## src/rtl/rv32i_types.sv

```systemverilog
// Shared types for the pipeline hazard controller: FSM state and scoreboard slot.
package rv32i_types;

  typedef enum logic [1:0] {
    RUN   = 2'd0,
    DWAIT = 2'd1,
    IWAIT = 2'd2
  } hazard_state_t;

  typedef struct packed {
    logic       valid;
    logic [4:0] rd;
    logic       is_load;
  } sb_slot_t;

  localparam sb_slot_t SLOT_EMPTY = '0;

endpackage

```

## src/rtl/hazard_ctrl_if.sv

```systemverilog
// Pipeline <-> hazard controller signal bundle; master = pipeline, slave = controller.
interface hazard_ctrl_if #(parameter int CNT_W = 32);
  import rv32i_types::*;

  logic [4:0]       id_rs1_usage_i;
  logic [4:0]       id_rs2_usage_i;
  logic [4:0]       id_rd_usage_i;
  logic             id_is_load_i;
  logic             id_valid_i;
  logic             br_taken_i;
  logic             imem_busy_i;
  logic             dmem_busy_i;
  logic             freeze_o;
  logic             stall_front_o;
  logic             bubble_ex_o;
  logic             flush_front_o;
  logic [CNT_W-1:0] stall_cnt_o;
  logic [CNT_W-1:0] flush_cnt_o;
  // Debug/RVFI visibility of the controller state and scoreboard.
  hazard_state_t    state;
  sb_slot_t         ex_slot;
  sb_slot_t         mem_slot;

  modport master (
    output id_rs1_usage_i, id_rs2_usage_i, id_rd_usage_i, id_is_load_i, id_valid_i,
           br_taken_i, imem_busy_i, dmem_busy_i,
    input  freeze_o, stall_front_o, bubble_ex_o, flush_front_o,
           stall_cnt_o, flush_cnt_o, state, ex_slot, mem_slot
  );

  modport slave (
    input  id_rs1_usage_i, id_rs2_usage_i, id_rd_usage_i, id_is_load_i, id_valid_i,
           br_taken_i, imem_busy_i, dmem_busy_i,
    output freeze_o, stall_front_o, bubble_ex_o, flush_front_o,
           stall_cnt_o, flush_cnt_o, state, ex_slot, mem_slot
  );

endinterface

```

## src/rtl/hazard_perf_cnt.sv

```systemverilog
// Saturating stall/flush event counters for the hazard controller.
module hazard_perf_cnt #(
  parameter int CNT_W = 32
) (
  input  logic             clk_i,
  input  logic             rst_i,
  input  logic             stall_ev,
  input  logic             flush_ev,
  output logic [CNT_W-1:0] stall_cnt,
  output logic [CNT_W-1:0] flush_cnt
);

  always_ff @(posedge clk_i or posedge rst_i) begin
    if (rst_i) begin
      stall_cnt <= '0;
      flush_cnt <= '0;
    end else begin
      if (stall_ev && stall_cnt != '1) stall_cnt <= stall_cnt + CNT_W'(1);
      if (flush_ev && flush_cnt != '1) flush_cnt <= flush_cnt + CNT_W'(1);
    end
  end

endmodule

```

## src/rtl/hazard_ctrl.sv

```systemverilog
// Pipeline hazard controller: memory-wait freeze, branch flush, load-use stall.
// Optional statistics counters are built only when HAZARD_STATS_EN is defined.
module hazard_ctrl
  import rv32i_types::*;
#(
  parameter int CNT_W = 32
) (
  input logic         clk_i,
  input logic         rst_i,
  hazard_ctrl_if.slave bus
);

  hazard_state_t state;
  sb_slot_t      ex_slot;
  sb_slot_t      mem_slot;
  logic          load_use;
  logic          freeze;
  logic          stall_front;
  logic          bubble_ex;
  logic          flush_front;

  // Only the EX slot can stall: a load already in MEM is covered by forwarding.
  assign load_use = bus.id_valid_i && ex_slot.valid && ex_slot.is_load &&
                    (ex_slot.rd != 5'd0) &&
                    ((bus.id_rs1_usage_i == ex_slot.rd) ||
                     (bus.id_rs2_usage_i == ex_slot.rd));

  always_comb begin
    // NOTE: every output gets a default first so no latch is inferred.
    freeze      = 1'b0;
    stall_front = 1'b0;
    bubble_ex   = 1'b0;
    flush_front = 1'b0;
    if (rst_i) begin
      freeze = 1'b0;
    end else if (bus.dmem_busy_i) begin
      freeze = 1'b1;
    end else if (bus.br_taken_i) begin
      flush_front = 1'b1;
      bubble_ex   = 1'b1;
    end else if (load_use || bus.imem_busy_i) begin
      stall_front = 1'b1;
      bubble_ex   = 1'b1;
    end
  end

  always_ff @(posedge clk_i or posedge rst_i) begin
    if (rst_i) begin
      state    <= RUN;
      ex_slot  <= SLOT_EMPTY;
      mem_slot <= SLOT_EMPTY;
    end else begin
      case (state)
        RUN:     if (bus.dmem_busy_i) state <= DWAIT;
                 else if (bus.imem_busy_i) state <= IWAIT;
        DWAIT:   if (!bus.dmem_busy_i) state <= RUN;
        IWAIT:   if (bus.dmem_busy_i) state <= DWAIT;
                 else if (!bus.imem_busy_i) state <= RUN;
        default: state <= RUN;
      endcase
      if (!freeze) begin
        // NOTE: non-blocking, so MEM captures the pre-edge EX contents.
        mem_slot <= ex_slot;
        ex_slot  <= bubble_ex ? SLOT_EMPTY
                              : '{valid: bus.id_valid_i, rd: bus.id_rd_usage_i,
                                  is_load: bus.id_is_load_i};
      end
    end
  end

  assign bus.freeze_o      = freeze;
  assign bus.stall_front_o = stall_front;
  assign bus.bubble_ex_o   = bubble_ex;
  assign bus.flush_front_o = flush_front;
  assign bus.state         = state;
  assign bus.ex_slot       = ex_slot;
  assign bus.mem_slot      = mem_slot;

`ifdef HAZARD_STATS_EN
  hazard_perf_cnt #(.CNT_W(CNT_W)) u_perf (
    .clk_i     (clk_i),
    .rst_i     (rst_i),
    .stall_ev  (freeze | stall_front),
    .flush_ev  (flush_front),
    .stall_cnt (bus.stall_cnt_o),
    .flush_cnt (bus.flush_cnt_o)
  );
`else
  assign bus.stall_cnt_o = {CNT_W{1'b0}};
  assign bus.flush_cnt_o = {CNT_W{1'b0}};
`endif

endmodule

```

## src/flat_wrapper.sv

```systemverilog
// flat-port wrapper written by rule: the top's interface ports become plain ports
module hazard_ctrl_flat import rv32i_types::*;
#(
  parameter int CNT_W = 32
)
  (clk_i, rst_i, bus_id_rs1_usage_i, bus_id_rs2_usage_i, bus_id_rd_usage_i, bus_id_is_load_i, bus_id_valid_i, bus_br_taken_i, bus_imem_busy_i, bus_dmem_busy_i, bus_freeze_o, bus_stall_front_o, bus_bubble_ex_o, bus_flush_front_o, bus_stall_cnt_o, bus_flush_cnt_o, bus_state, bus_ex_slot, bus_mem_slot);
  hazard_ctrl_if #(.CNT_W(CNT_W)) bus_i ();
  input logic clk_i;
  input logic rst_i;
  input wire logic [$bits(bus_i.id_rs1_usage_i)-1:0] bus_id_rs1_usage_i;
  input wire logic [$bits(bus_i.id_rs2_usage_i)-1:0] bus_id_rs2_usage_i;
  input wire logic [$bits(bus_i.id_rd_usage_i)-1:0] bus_id_rd_usage_i;
  input wire logic [$bits(bus_i.id_is_load_i)-1:0] bus_id_is_load_i;
  input wire logic [$bits(bus_i.id_valid_i)-1:0] bus_id_valid_i;
  input wire logic [$bits(bus_i.br_taken_i)-1:0] bus_br_taken_i;
  input wire logic [$bits(bus_i.imem_busy_i)-1:0] bus_imem_busy_i;
  input wire logic [$bits(bus_i.dmem_busy_i)-1:0] bus_dmem_busy_i;
  output wire logic [$bits(bus_i.freeze_o)-1:0] bus_freeze_o;
  output wire logic [$bits(bus_i.stall_front_o)-1:0] bus_stall_front_o;
  output wire logic [$bits(bus_i.bubble_ex_o)-1:0] bus_bubble_ex_o;
  output wire logic [$bits(bus_i.flush_front_o)-1:0] bus_flush_front_o;
  output wire logic [$bits(bus_i.stall_cnt_o)-1:0] bus_stall_cnt_o;
  output wire logic [$bits(bus_i.flush_cnt_o)-1:0] bus_flush_cnt_o;
  output wire logic [$bits(bus_i.state)-1:0] bus_state;
  output wire logic [$bits(bus_i.ex_slot)-1:0] bus_ex_slot;
  output wire logic [$bits(bus_i.mem_slot)-1:0] bus_mem_slot;
  assign bus_i.id_rs1_usage_i = bus_id_rs1_usage_i;
  assign bus_i.id_rs2_usage_i = bus_id_rs2_usage_i;
  assign bus_i.id_rd_usage_i = bus_id_rd_usage_i;
  assign bus_i.id_is_load_i = bus_id_is_load_i;
  assign bus_i.id_valid_i = bus_id_valid_i;
  assign bus_i.br_taken_i = bus_br_taken_i;
  assign bus_i.imem_busy_i = bus_imem_busy_i;
  assign bus_i.dmem_busy_i = bus_dmem_busy_i;
  assign bus_freeze_o = bus_i.freeze_o;
  assign bus_stall_front_o = bus_i.stall_front_o;
  assign bus_bubble_ex_o = bus_i.bubble_ex_o;
  assign bus_flush_front_o = bus_i.flush_front_o;
  assign bus_stall_cnt_o = bus_i.stall_cnt_o;
  assign bus_flush_cnt_o = bus_i.flush_cnt_o;
  assign bus_state = bus_i.state;
  assign bus_ex_slot = bus_i.ex_slot;
  assign bus_mem_slot = bus_i.mem_slot;
  hazard_ctrl #(.CNT_W(CNT_W)) u_core (.clk_i(clk_i), .rst_i(rst_i), .bus(bus_i));
endmodule
```

## config.mk

```make
export PLATFORM = ihp-sg13g2
export DESIGN_NAME = hazard_ctrl_flat
export DESIGN_NICKNAME = d
export VERILOG_FILES = /design/src/rtl/rv32i_types.sv /design/src/rtl/hazard_ctrl_if.sv /design/src/rtl/hazard_perf_cnt.sv /design/src/rtl/hazard_ctrl.sv /design/src/flat_wrapper.sv
export SDC_FILE = /design/constraint.sdc
export NUM_CORES = 1
export LEC_CHECK = 0
export BUFFER_PORTS_ARGS = -buffer_cell sg13g2_buf_2
export CAP_MARGIN = 20
export CORE_MARGIN = 25
export CORE_UTILIZATION = 37
export DETAILED_ROUTE_END_ITERATION = 10
export GPL_ROUTABILITY_DRIVEN = 0
export PLACE_DENSITY = 0.8
export RECOVER_POWER = 25
export SYNTH_ARGS = -nofsm -noshare
export SYNTH_HDL_FRONTEND = slang
export SYNTH_SLANG_ARGS = --single-unit
```

## constraint.sdc

```tcl
create_clock -name clk_i -period 0.9 [get_ports clk_i]
set_input_delay 0.18 -clock clk_i [delete_from_list [all_inputs] [get_ports clk_i]]
set_output_delay 0.18 -clock clk_i [all_outputs]
set_load 0.01 [all_outputs]
```

==> flow_metrics.py, run 1 <==
metrics = {
    "die": {
        "num_tap_cells": 0,
        "ioPinCount": 106,
        "start_util_pct": 40.14,
        "die_area_um2": 15160,
        "core_um2": 4932,
        "rows": 18,
        "die_w_um": 123.1,
        "chipHeight_um": 123.1,
    },
    "flow_run": {
        "drv_cap": 0,
    },
    "critical_path": {
        "worstReg2RegStart": "u_core.bus.ex_slot[5]",
        "arrival_ns": 1.05,
        "max_stage_delay_ns": 0.20,
        "critPathBufInv": 1,
        "cpMaxStageDelayCell": "dfrbpq_2",
        "path_delay_family": "simple AND/OR/NAND/NOR gates",
        "crit_chain": "xor2_1, nor3_2, a22oi_1, or2_2, a21oi_2, buf_2",
        "path_class": "flop to output pin",
        "critPathMaxFanout": 4,
        "r2r_setup_slack_ns": -0.12,
        "ff2ff_path_depth": 7,
        "worst_setup_path_end_kind": "output pin",
        "startpoint_type": "flop",
        "worstSetupStartpoint": "u_core.bus.ex_slot[5]",
        "r2r-end": "u_core.bus.ex_slot[3]",
        "critPathRequiredTime_ns": 0.72,
        "cp_num_cells": 6,
        "crit_path_end": "bus_stall_front_o",
    },
    "finish": {
        "antenna_cells": 0,
        "drive_above_1_share_pct": 29.68,
        "final_common_cell": "tielo",
        "syn2layout_area_growth_pct": 35.47,
        "final_nets": 240,
        "ff_latch_area_um2": 792.9,
        "final_area_um2": 2682,
        "final_util_pct": 54.38,
        "fill_cells": 278,
        "layout_common_cells": "64 x tielo, 43 x buf_2, 27 x buf_1",
        "multi_input_area_um2": 694.9,
    },
    "min_path": {
        "min_path_type": "input port to flop",
    },
    "timing": {
        "worst_pin_slew_ns": 0.2372,
        "drv_fanout": 0,
        "setup_viol": 9,
        "period_minus_slack_ns": 1.230,
        "worst_slack_ns": -0.3298,
        "timing.fmax_mhz": 813.2,
        "slew_headroom_pct": 90.54,
        "hold_viol_final": 0,
        "finClkSkew_ns": 0.004546,
        "maxSlewViolCount": 0,
        "rsz0062_at_grt": "yes",
        "min_period_over_period_pct": 136.6,
    },
    "detailed_routing": {
        "num_vias": 922,
        "ant_nets": 0,
        "wl_metal2_mm": 3.054,
        "drc_errors": 0,
        "wl_metal4_um": 36,
        "viasPerCell": 4.210,
        "drt_iter0_drc": 39,
        "first_pass_iters": 4,
        "wire_per_inst_um": 27.56,
        "routed_wl_mm": 6.035,
        "wl_metal3_mm": 2.945,
    },
    "grt": {
        "grt_pass1_wl_mm": 8.388,
        "grt_max_degree": 9,
        "antenna_found_initial": 0,
        "grtUsageTotal_pct": 5.344,
        "grt-ovfl-total": 0,
        "grt_pass1_vias": 1061,
    },
    "clock_network": {
        "clk_path_buf_depth": 2,
        "clk_latency_ns": 0.18,
        "numClockSinks": 16,
        "cts_buffers": 5,
        "path_clk_slew_ns": 0.04,
        "cts_root_buf": "buf_4",
        "htreeDepth": 2,
        "cts_tree": "done",
    },
    "pwr": {
        "power.internal_uw": 1436,
        "switching_share_pct": 22.40,
        "ir_drop_v": 0.001485,
        "power_frac_clock_pct": 22.2,
        "seqPwrFrac_pct": 58.0,
        "p_per_area_nw_per_um2": 690.3,
        "power_switching_uw": 414.6,
        "power_uw": 1851,
        "pwr-share-comb_pct": 19.8,
        "p_leak_uw": 0.1536,
    },
    "synthesis": {
        "ys_ff_latch": 16,
        "netlist_area_um2": 1980,
        "avgSynthCellArea_um2": 13.65,
        "synthDistinctLibCells": 21,
        "yosys_warnings": 1,
        "synth_cells": 145,
        "seq_area_frac_synth_pct": 39.60,
    },
    "run_status": {
        "violations": "negative setup slack",
        "status": "complete, but fails checks",
    },
    "placement": {
        "dp_hpwl_mm": 5.208,
        "dpl_cell_area_um2": 2509,
        "io_buffer_count": 41,
    },
}
Yosys cell counts (all sizes together):
library cell  number  share of area, %
nand2b             1              0.46
inv                4               1.1
o21ai              7               3.2
nor4               1              0.55
or2                1              0.55
nand4              1              0.55
buf               66                25
nor2               7               2.9
mux2               7               6.5
tielo              1              0.37
a22oi              8               4.4
a21oi              3               1.4
nand2              1              0.37
nand3              8               3.7
xor2              10               7.3
nor3               3               2.1
dfrbpq            16                40
routing by layer:
| metal | GRT usage (%) | part of all wire, % | up-vias |
|---|---|---|---|
| Metal1 | - | - | 513 |
| Metal2 | 12.08 | 51 | 399 |
| Metal3 | 9.533 | 49 | 10 |
| Metal4 | 0 | 0.60 | 0 |
| Metal5 | 0 | 0 | - |
power by group through the flow:
stage	clock [uW]	combinational [uW]	sequential [uW]
after floorplan	0	221	1100
after global placement	0	330	1080
after detailed placement	0	336	1080
after CTS	422	347	1070
after global routing	466	411	1080
final	412	367	1070
logic make-up after synthesis:
group	synth area share [%]
flip-flops	39.60
buffers and inverters	26.04
AND/OR/NAND/NOR	11.18
other	0.3667
multiplexers	6.509
AO/OA/AOI/OAI	8.969
XOR/XNOR	7.334
final cells by class:
class,instances,share of cell area (%)
Sequential cell,16,29.57
Multi-Input combinational cell,58,25.91
Clock buffer,8,3.518
Tie cell,64,17.32
Timing Repair Buffer,69,22.80
Inverter,4,0.8796
metrics by stage:
step	TNS, ns	setup WS (ns)	hold WS, ns	instances
after floorplan	-0.04420	-0.02210	0.2381	208
after global placement	-1.004	-0.2085	0.2576	204
after detailed placement	-1.225	-0.2296	0.2758	204
after CTS	-1.558	-0.3643	0.1270	216
after global routing	-2.088	-0.4280	0.1143	219
final	-1.345	-0.3298	0.1351	219
state kept, by name, indices dropped and copies added (netlist names):
name                 cells
u_core.bus.ex_slot       7
u_core.bus.mem_slot      7
u_core.bus.state         2
what timing repair did:
| action | CTS | global route |
|---|---|---|
| hold buffers | 0 | 0 |
| pin swaps | 14 | 8 |
| resized for setup | 0 | 3 |
| setup buffers | 4 | 3 |
| setup endpoints to repair | 9 | 9 |
how the worst min path moves through the flow:
stage,depth (start not counted),to,start
6_report,2,u_core.bus.state[1],bus_dmem_busy_i
5_1_grt,2,u_core.bus.state[1],bus_dmem_busy_i
4_1_cts,2,u_core.bus.state[1],bus_dmem_busy_i
3_5_place_dp,1,u_core.bus.state[1],u_core.bus.state[0]
3_3_place_gp,1,u_core.bus.state[1],u_core.bus.state[0]
2_1_floorplan,1,u_core.bus.state[1],bus_dmem_busy_i
Power figures use the tool's default switching activity.
==> inputs of run 2 (changes only) <==
- CORE_MARGIN: 25 -> not set
==> run 2 against run 1 <==
Compared with the run above: the flow still finishes with violations (negative setup slack); flip-flop and latch count stayed put; cell area decreased by 2.0%; die area decreased by 23%; non-clock buffer count fell by 4; sequential power about the same; global-route usage is 0.48 points higher; register-to-register slack about the same; combinational power decreased by 5%; wire length down 18%; total power decreased by 1.0%; largest cell class unchanged.
==> flow_metrics.py, run 2 (synthesis gave the netlist of run 1 again) <==
metrics = {
    "timing": {
        "hold_viol_final": 0,
        "worst_pin_slew_ns": 0.2657,
        "period_minus_slack_ns": 1.268,
        "drv_fanout": 0,
        "maxSlewViolCount": 0,
        "fin_setup_tns_ns": -1.564,
        "timing.fmax_mhz": 788.4,
        "setup_viol": 9,
        "hold_ws_ns": 0.1230,
        "worst_slack_ns": -0.3684,
        "slew_headroom_pct": 89.40,
        "rsz0062_at_grt": "yes",
        "finClkSkew_ns": 0.003705,
        "min_period_over_period_pct": 140.9,
    },
    "detailed_routing": {
        "num_vias": 904,
        "routed_wl_mm": 4.945,
        "wire_per_inst_um": 23.00,
        "first_pass_iters": 4,
        "viasPerCell": 4.205,
        "drc_errors": 0,
        "ant_nets": 0,
        "drt_iter0_drc": 33,
    },
    "critical_path": {
        "critPathMaxFanout": 4,
        "worst_setup_path_end_kind": "output pin",
        "startpoint_type": "flop",
        "path_class": "flop to output pin",
        "worstSetupStartpoint": "u_core.bus.ex_slot[3]",
        "worstReg2RegStart": "u_core.bus.ex_slot[5]",
        "critPathRequiredTime_ns": 0.72,
        "arrival_ns": 1.09,
    },
    "placement": {
        "dp_hpwl_mm": 4.251,
        "dp_cells": 203,
        "io_buffer_count": 41,
    },
    "min_path": {
        "min_path_type": "input port to flop",
        "hp-start": "bus_dmem_busy_i",
    },
    "die": {
        "rows": 18,
        "core_um2": 4932,
        "start_util_pct": 40.14,
        "num_tap_cells": 0,
        "die_w_um": 108.1,
        "die_area_um2": 11700,
        "chipHeight_um": 108.1,
        "ioPinCount": 106,
    },
    "finish": {
        "drive_above_1_share_pct": 28.84,
        "layout_common_cells": "64 x tielo, 41 x buf_2, 25 x buf_1",
        "antenna_cells": 0,
        "final_util_pct": 53.31,
        "final_common_cell": "tielo",
        "final_cells": 215,
        "final_nets": 236,
        "syn2layout_area_growth_pct": 32.81,
        "reg.largest.list": "u_core.bus.ex_slot: 7 flops, u_core.bus.mem_slot: 7 flops, u_core.bus.state: 2 flops",
        "fill_cells": 277,
    },
    "grt": {
        "antenna_found_initial": 0,
        "grt_max_degree": 9,
        "grtUsageTotal_pct": 5.820,
        "grt_pass1_wl_mm": 7.192,
        "grt_pass1_vias": 951,
        "grt-ovfl-total": 0,
    },
    "clock_network": {
        "path_clk_slew_ns": 0.04,
        "clk_path_buf_depth": 2,
        "numClockSinks": 16,
        "cts_tree": "done",
        "cts_hold_buf": 0,
        "cts_buffers": 5,
        "cts_root_buf": "buf_4",
        "ctsResizeCount": 0,
        "clk_latency_ns": 0.18,
        "htreeDepth": 2,
    },
    "flow_run": {
        "drv_cap": 0,
    },
    "pwr": {
        "p_leak_uw": 0.1576,
        "p_per_area_nw_per_um2": 697.0,
        "power_uw": 1832,
        "ir_drop_v": 0.004345,
    },
    "run_status": {
        "violations": "negative setup slack",
        "status": "complete, but fails checks",
    },
}
## run 2: through the flow
step	worst slack, ns	cell area [um2]
after floorplan	-0.02210	2459
after global placement	-0.2064	2511
after detailed placement	-0.2279	2511
after CTS	-0.3860	2627
after global routing	-0.4348	2629
final	-0.3684	2629
## run 2: final timing paths
check                                              to  slack [ns]  depth (start not counted)
worst min-delay path              u_core.bus.state[1]        0.12                          2
min in group asynchronous         u_core.bus.state[1]        0.25                          2
max in group asynchronous       u_core.bus.ex_slot[3]        0.28                          4
worst max register to register  u_core.bus.ex_slot[1]       -0.13                          8
worst max-delay path                bus_stall_front_o       -0.37                          6
worst min register to register    u_core.bus.state[0]        0.27                          1
## run 2: layer usage
metal   wire (um)  GRT usage, %
Metal5          0             0
Metal4         45             0
Metal2       2539         14.57
Metal3       2360         9.371
## run 2: area by class of cell
type	instances	area [um2]	area share [%]
tie	64	464.5	17.67
clock buffer	8	94.35	3.589
multi-input combinational	58	684.0	26.02
sequential	16	792.9	30.16
inverter	4	23.59	0.8972
timing repair buffer	65	569.7	21.67
## run 2: critical path, cell delays in order, from the launching register on
cell      delay (ns)
dfrbpq_2        0.20
xor2_1          0.11
nor3_2          0.12
a22oi_1         0.14
or2_2           0.18
a21oi_2         0.07
buf_2           0.10
## run 2: what timing repair did
item	CTS	global route
endpoints found under the setup margin	9	9
pin swaps	4	10
setup buffers	3	1
## run 2: power by group
group	internal, uW	switching [uW]	total (uW)
registers	1040	32.8	1070
clock network	241	170	411
logic	151	196	348
==> inputs of run 3 (changes only) <==
- REMOVE_ABC_BUFFERS: not set -> 1
==> run 3 against run 2 <==
Compared with the run above: the flow still finishes with violations (negative setup slack); hold slack improved by 0.0035 ns; non-clock buffer count is 3 higher; flip-flop and latch count stayed put; clock skew shrank 0.0017 ns; cell area up 0.41%; sequential power about the same.
==> flow_metrics.py, run 3 (synthesis gave the netlist of run 1 again) <==
metrics = {
    "clock_network": {
        "cts_hold_buf": 0,
        "cts_root_buf": "buf_4",
        "cts_tree": "done",
        "clk_path_buf_depth": 2,
        "clk_latency_ns": 0.18,
        "cts_buffers": 5,
        "path_clk_slew_ns": 0.04,
        "htreeDepth": 2,
        "numClockSinks": 16,
    },
    "finish": {
        "syn2layout_area_growth_pct": 33.36,
        "layout_common_cells": "64 x tielo, 40 x buf_2, 25 x buf_1",
        "final_common_cell": "tielo",
        "multi_input_area_um2": 684.0,
        "antenna_cells": 0,
        "ff_latch_area_um2": 791.1,
        "drive_above_1_share_pct": 27.91,
        "fill_cells": 292,
        "final_nets": 239,
        "reg.largest.list": "u_core.bus.ex_slot: 7 flops, u_core.bus.mem_slot: 7 flops, u_core.bus.state: 2 flops",
    },
    "pwr": {
        "power_uw": 1796,
        "power.internal_uw": 1397,
        "power_switching_uw": 399.2,
        "p_leak_uw": 0.1557,
        "power_frac_clock_pct": 20.4,
        "ir_drop_v": 0.005337,
        "p_per_area_nw_per_um2": 680.3,
        "seqPwrFrac_pct": 59.8,
        "pwr-share-comb_pct": 19.8,
        "switching_share_pct": 22.23,
    },
    "die": {
        "die_area_um2": 11700,
        "core_um2": 4932,
        "chipHeight_um": 108.1,
        "die_w_um": 108.1,
        "rows": 18,
        "num_tap_cells": 0,
        "ioPinCount": 106,
        "start_util_pct": 40.14,
    },
    "timing": {
        "setup_viol": 9,
        "hold_viol_final": 0,
        "drv_fanout": 0,
        "min_period_over_period_pct": 141.1,
        "timing.fmax_mhz": 787.6,
        "rsz0062_at_grt": "yes",
        "worst_pin_slew_ns": 0.2163,
        "slew_headroom_pct": 91.37,
        "period_minus_slack_ns": 1.270,
        "worst_slack_ns": -0.3697,
        "fin_setup_tns_ns": -1.778,
        "maxSlewViolCount": 0,
        "finClkSkew_ns": 0.002003,
    },
    "critical_path": {
        "critPathRequiredTime_ns": 0.72,
        "worstReg2RegStart": "u_core.bus.ex_slot[4]",
        "crit_chain": "xor2_1, nor3_2, a22oi_1, or2_2, a21oi_2, buf_2",
        "ff2ff_path_depth": 8,
        "worst_setup_path_end_kind": "output pin",
        "r2r_setup_slack_ns": -0.16,
        "r2r-end": "u_core.bus.ex_slot[5]",
        "arrival_ns": 1.09,
        "path_class": "flop to output pin",
        "cpMaxStageDelayCell": "dfrbpq_2",
        "critPathMaxFanout": 4,
        "startpoint_type": "flop",
        "max_stage_delay_ns": 0.20,
    },
    "grt": {
        "grt_pass1_vias": 1067,
        "grt-ovfl-total": 0,
        "grtUsageTotal_pct": 6.174,
        "grt_pass1_wl_mm": 7.740,
        "grt_max_degree": 9,
        "antenna_found_initial": 0,
    },
    "detailed_routing": {
        "wire_per_inst_um": 24.73,
        "drc_errors": 0,
        "routed_wl_mm": 5.316,
        "ant_nets": 0,
        "num_vias": 913,
        "drt_iter0_drc": 57,
        "first_pass_iters": 4,
        "viasPerCell": 4.247,
    },
    "placement": {
        "dp_hpwl_mm": 4.521,
        "io_buffer_count": 41,
    },
    "min_path": {
        "min_path_type": "input port to flop",
        "hold_end": "u_core.bus.state[1]",
        "min_path_cells": 2,
        "hp-start": "bus_dmem_busy_i",
    },
    "run_status": {
        "violations": "negative setup slack",
        "status": "complete, but fails checks",
    },
    "flow_run": {
        "drv_cap": 0,
    },
}
==> run 3: cell type report <==
| cell class | count | area share (%) |
|---|---|---|
| Clock buffer | 5 | 2.749 |
| Multi-Input combinational cell | 58 | 25.91 |
| Tie cell | 64 | 17.59 |
| Inverter | 4 | 0.8247 |
| Timing Repair Buffer | 68 | 22.96 |
| Sequential cell | 16 | 29.97 |
==> run 3: metrics by stage <==
step | hold slack, ns | util, % | std cells | worst slack, ns | cell area (um2)
after floorplan | 0.2381 | - | 142 | -0.08458 | 1943
after global placement | 0.2550 | 50.70 | 205 | -0.1938 | 2500
after detailed placement | 0.2592 | 50.70 | 205 | -0.2368 | 2500
after CTS | 0.1273 | 53.68 | 216 | -0.3665 | 2647
after global routing | 0.1198 | 53.53 | 215 | -0.4350 | 2640
final | 0.1265 | 53.53 | 215 | -0.3697 | 2640
==> run 3: worst max path at each step <==
stage	to	start	slack, ns
2_1_floorplan	bus_stall_front_o	u_core.bus.ex_slot[4]	-0.08
3_3_place_gp	bus_stall_front_o	u_core.bus.ex_slot[4]	-0.19
3_5_place_dp	bus_stall_front_o	bus_id_rs1_usage_i[3]	-0.24
4_1_cts	bus_stall_front_o	u_core.bus.ex_slot[3]	-0.37
5_1_grt	bus_stall_front_o	u_core.bus.ex_slot[4]	-0.44
6_report	bus_stall_front_o	u_core.bus.ex_slot[4]	-0.37
==> run 3: what timing repair did <==
item | 4_1_cts | 5_1_grt
setup buffers | 82 | 2
cloned | 0 | 0
pin swaps | 13 | 6
resized for setup | 6 | 1
endpoints found under the setup margin | 9 | 9
==> run 3: metal layers <==
metal	track usage [%]	wire [um]
Metal2	14.57	2622
Metal3	10.60	2664
Metal4	0	28
Metal5	0	0
==> run 3: critical path, delay by kind of cell (launching register included) <==
kind / cells / cell delay (ns)
buf+inv: 1 / 0.09
compound gates: 2 / 0.21
simple gates: 2 / 0.29
flops: 1 / 0.20
xor+xnor: 1 / 0.11
==> run 3: power groups by stage <==
stage	registers [uW]	logic [uW]	clock network, uW
finish	1070	356	367
global route	1080	393	400
CTS	1080	346	365
detailed placement	1080	332	0
global placement	1080	324	0
floorplan	1090	159	0
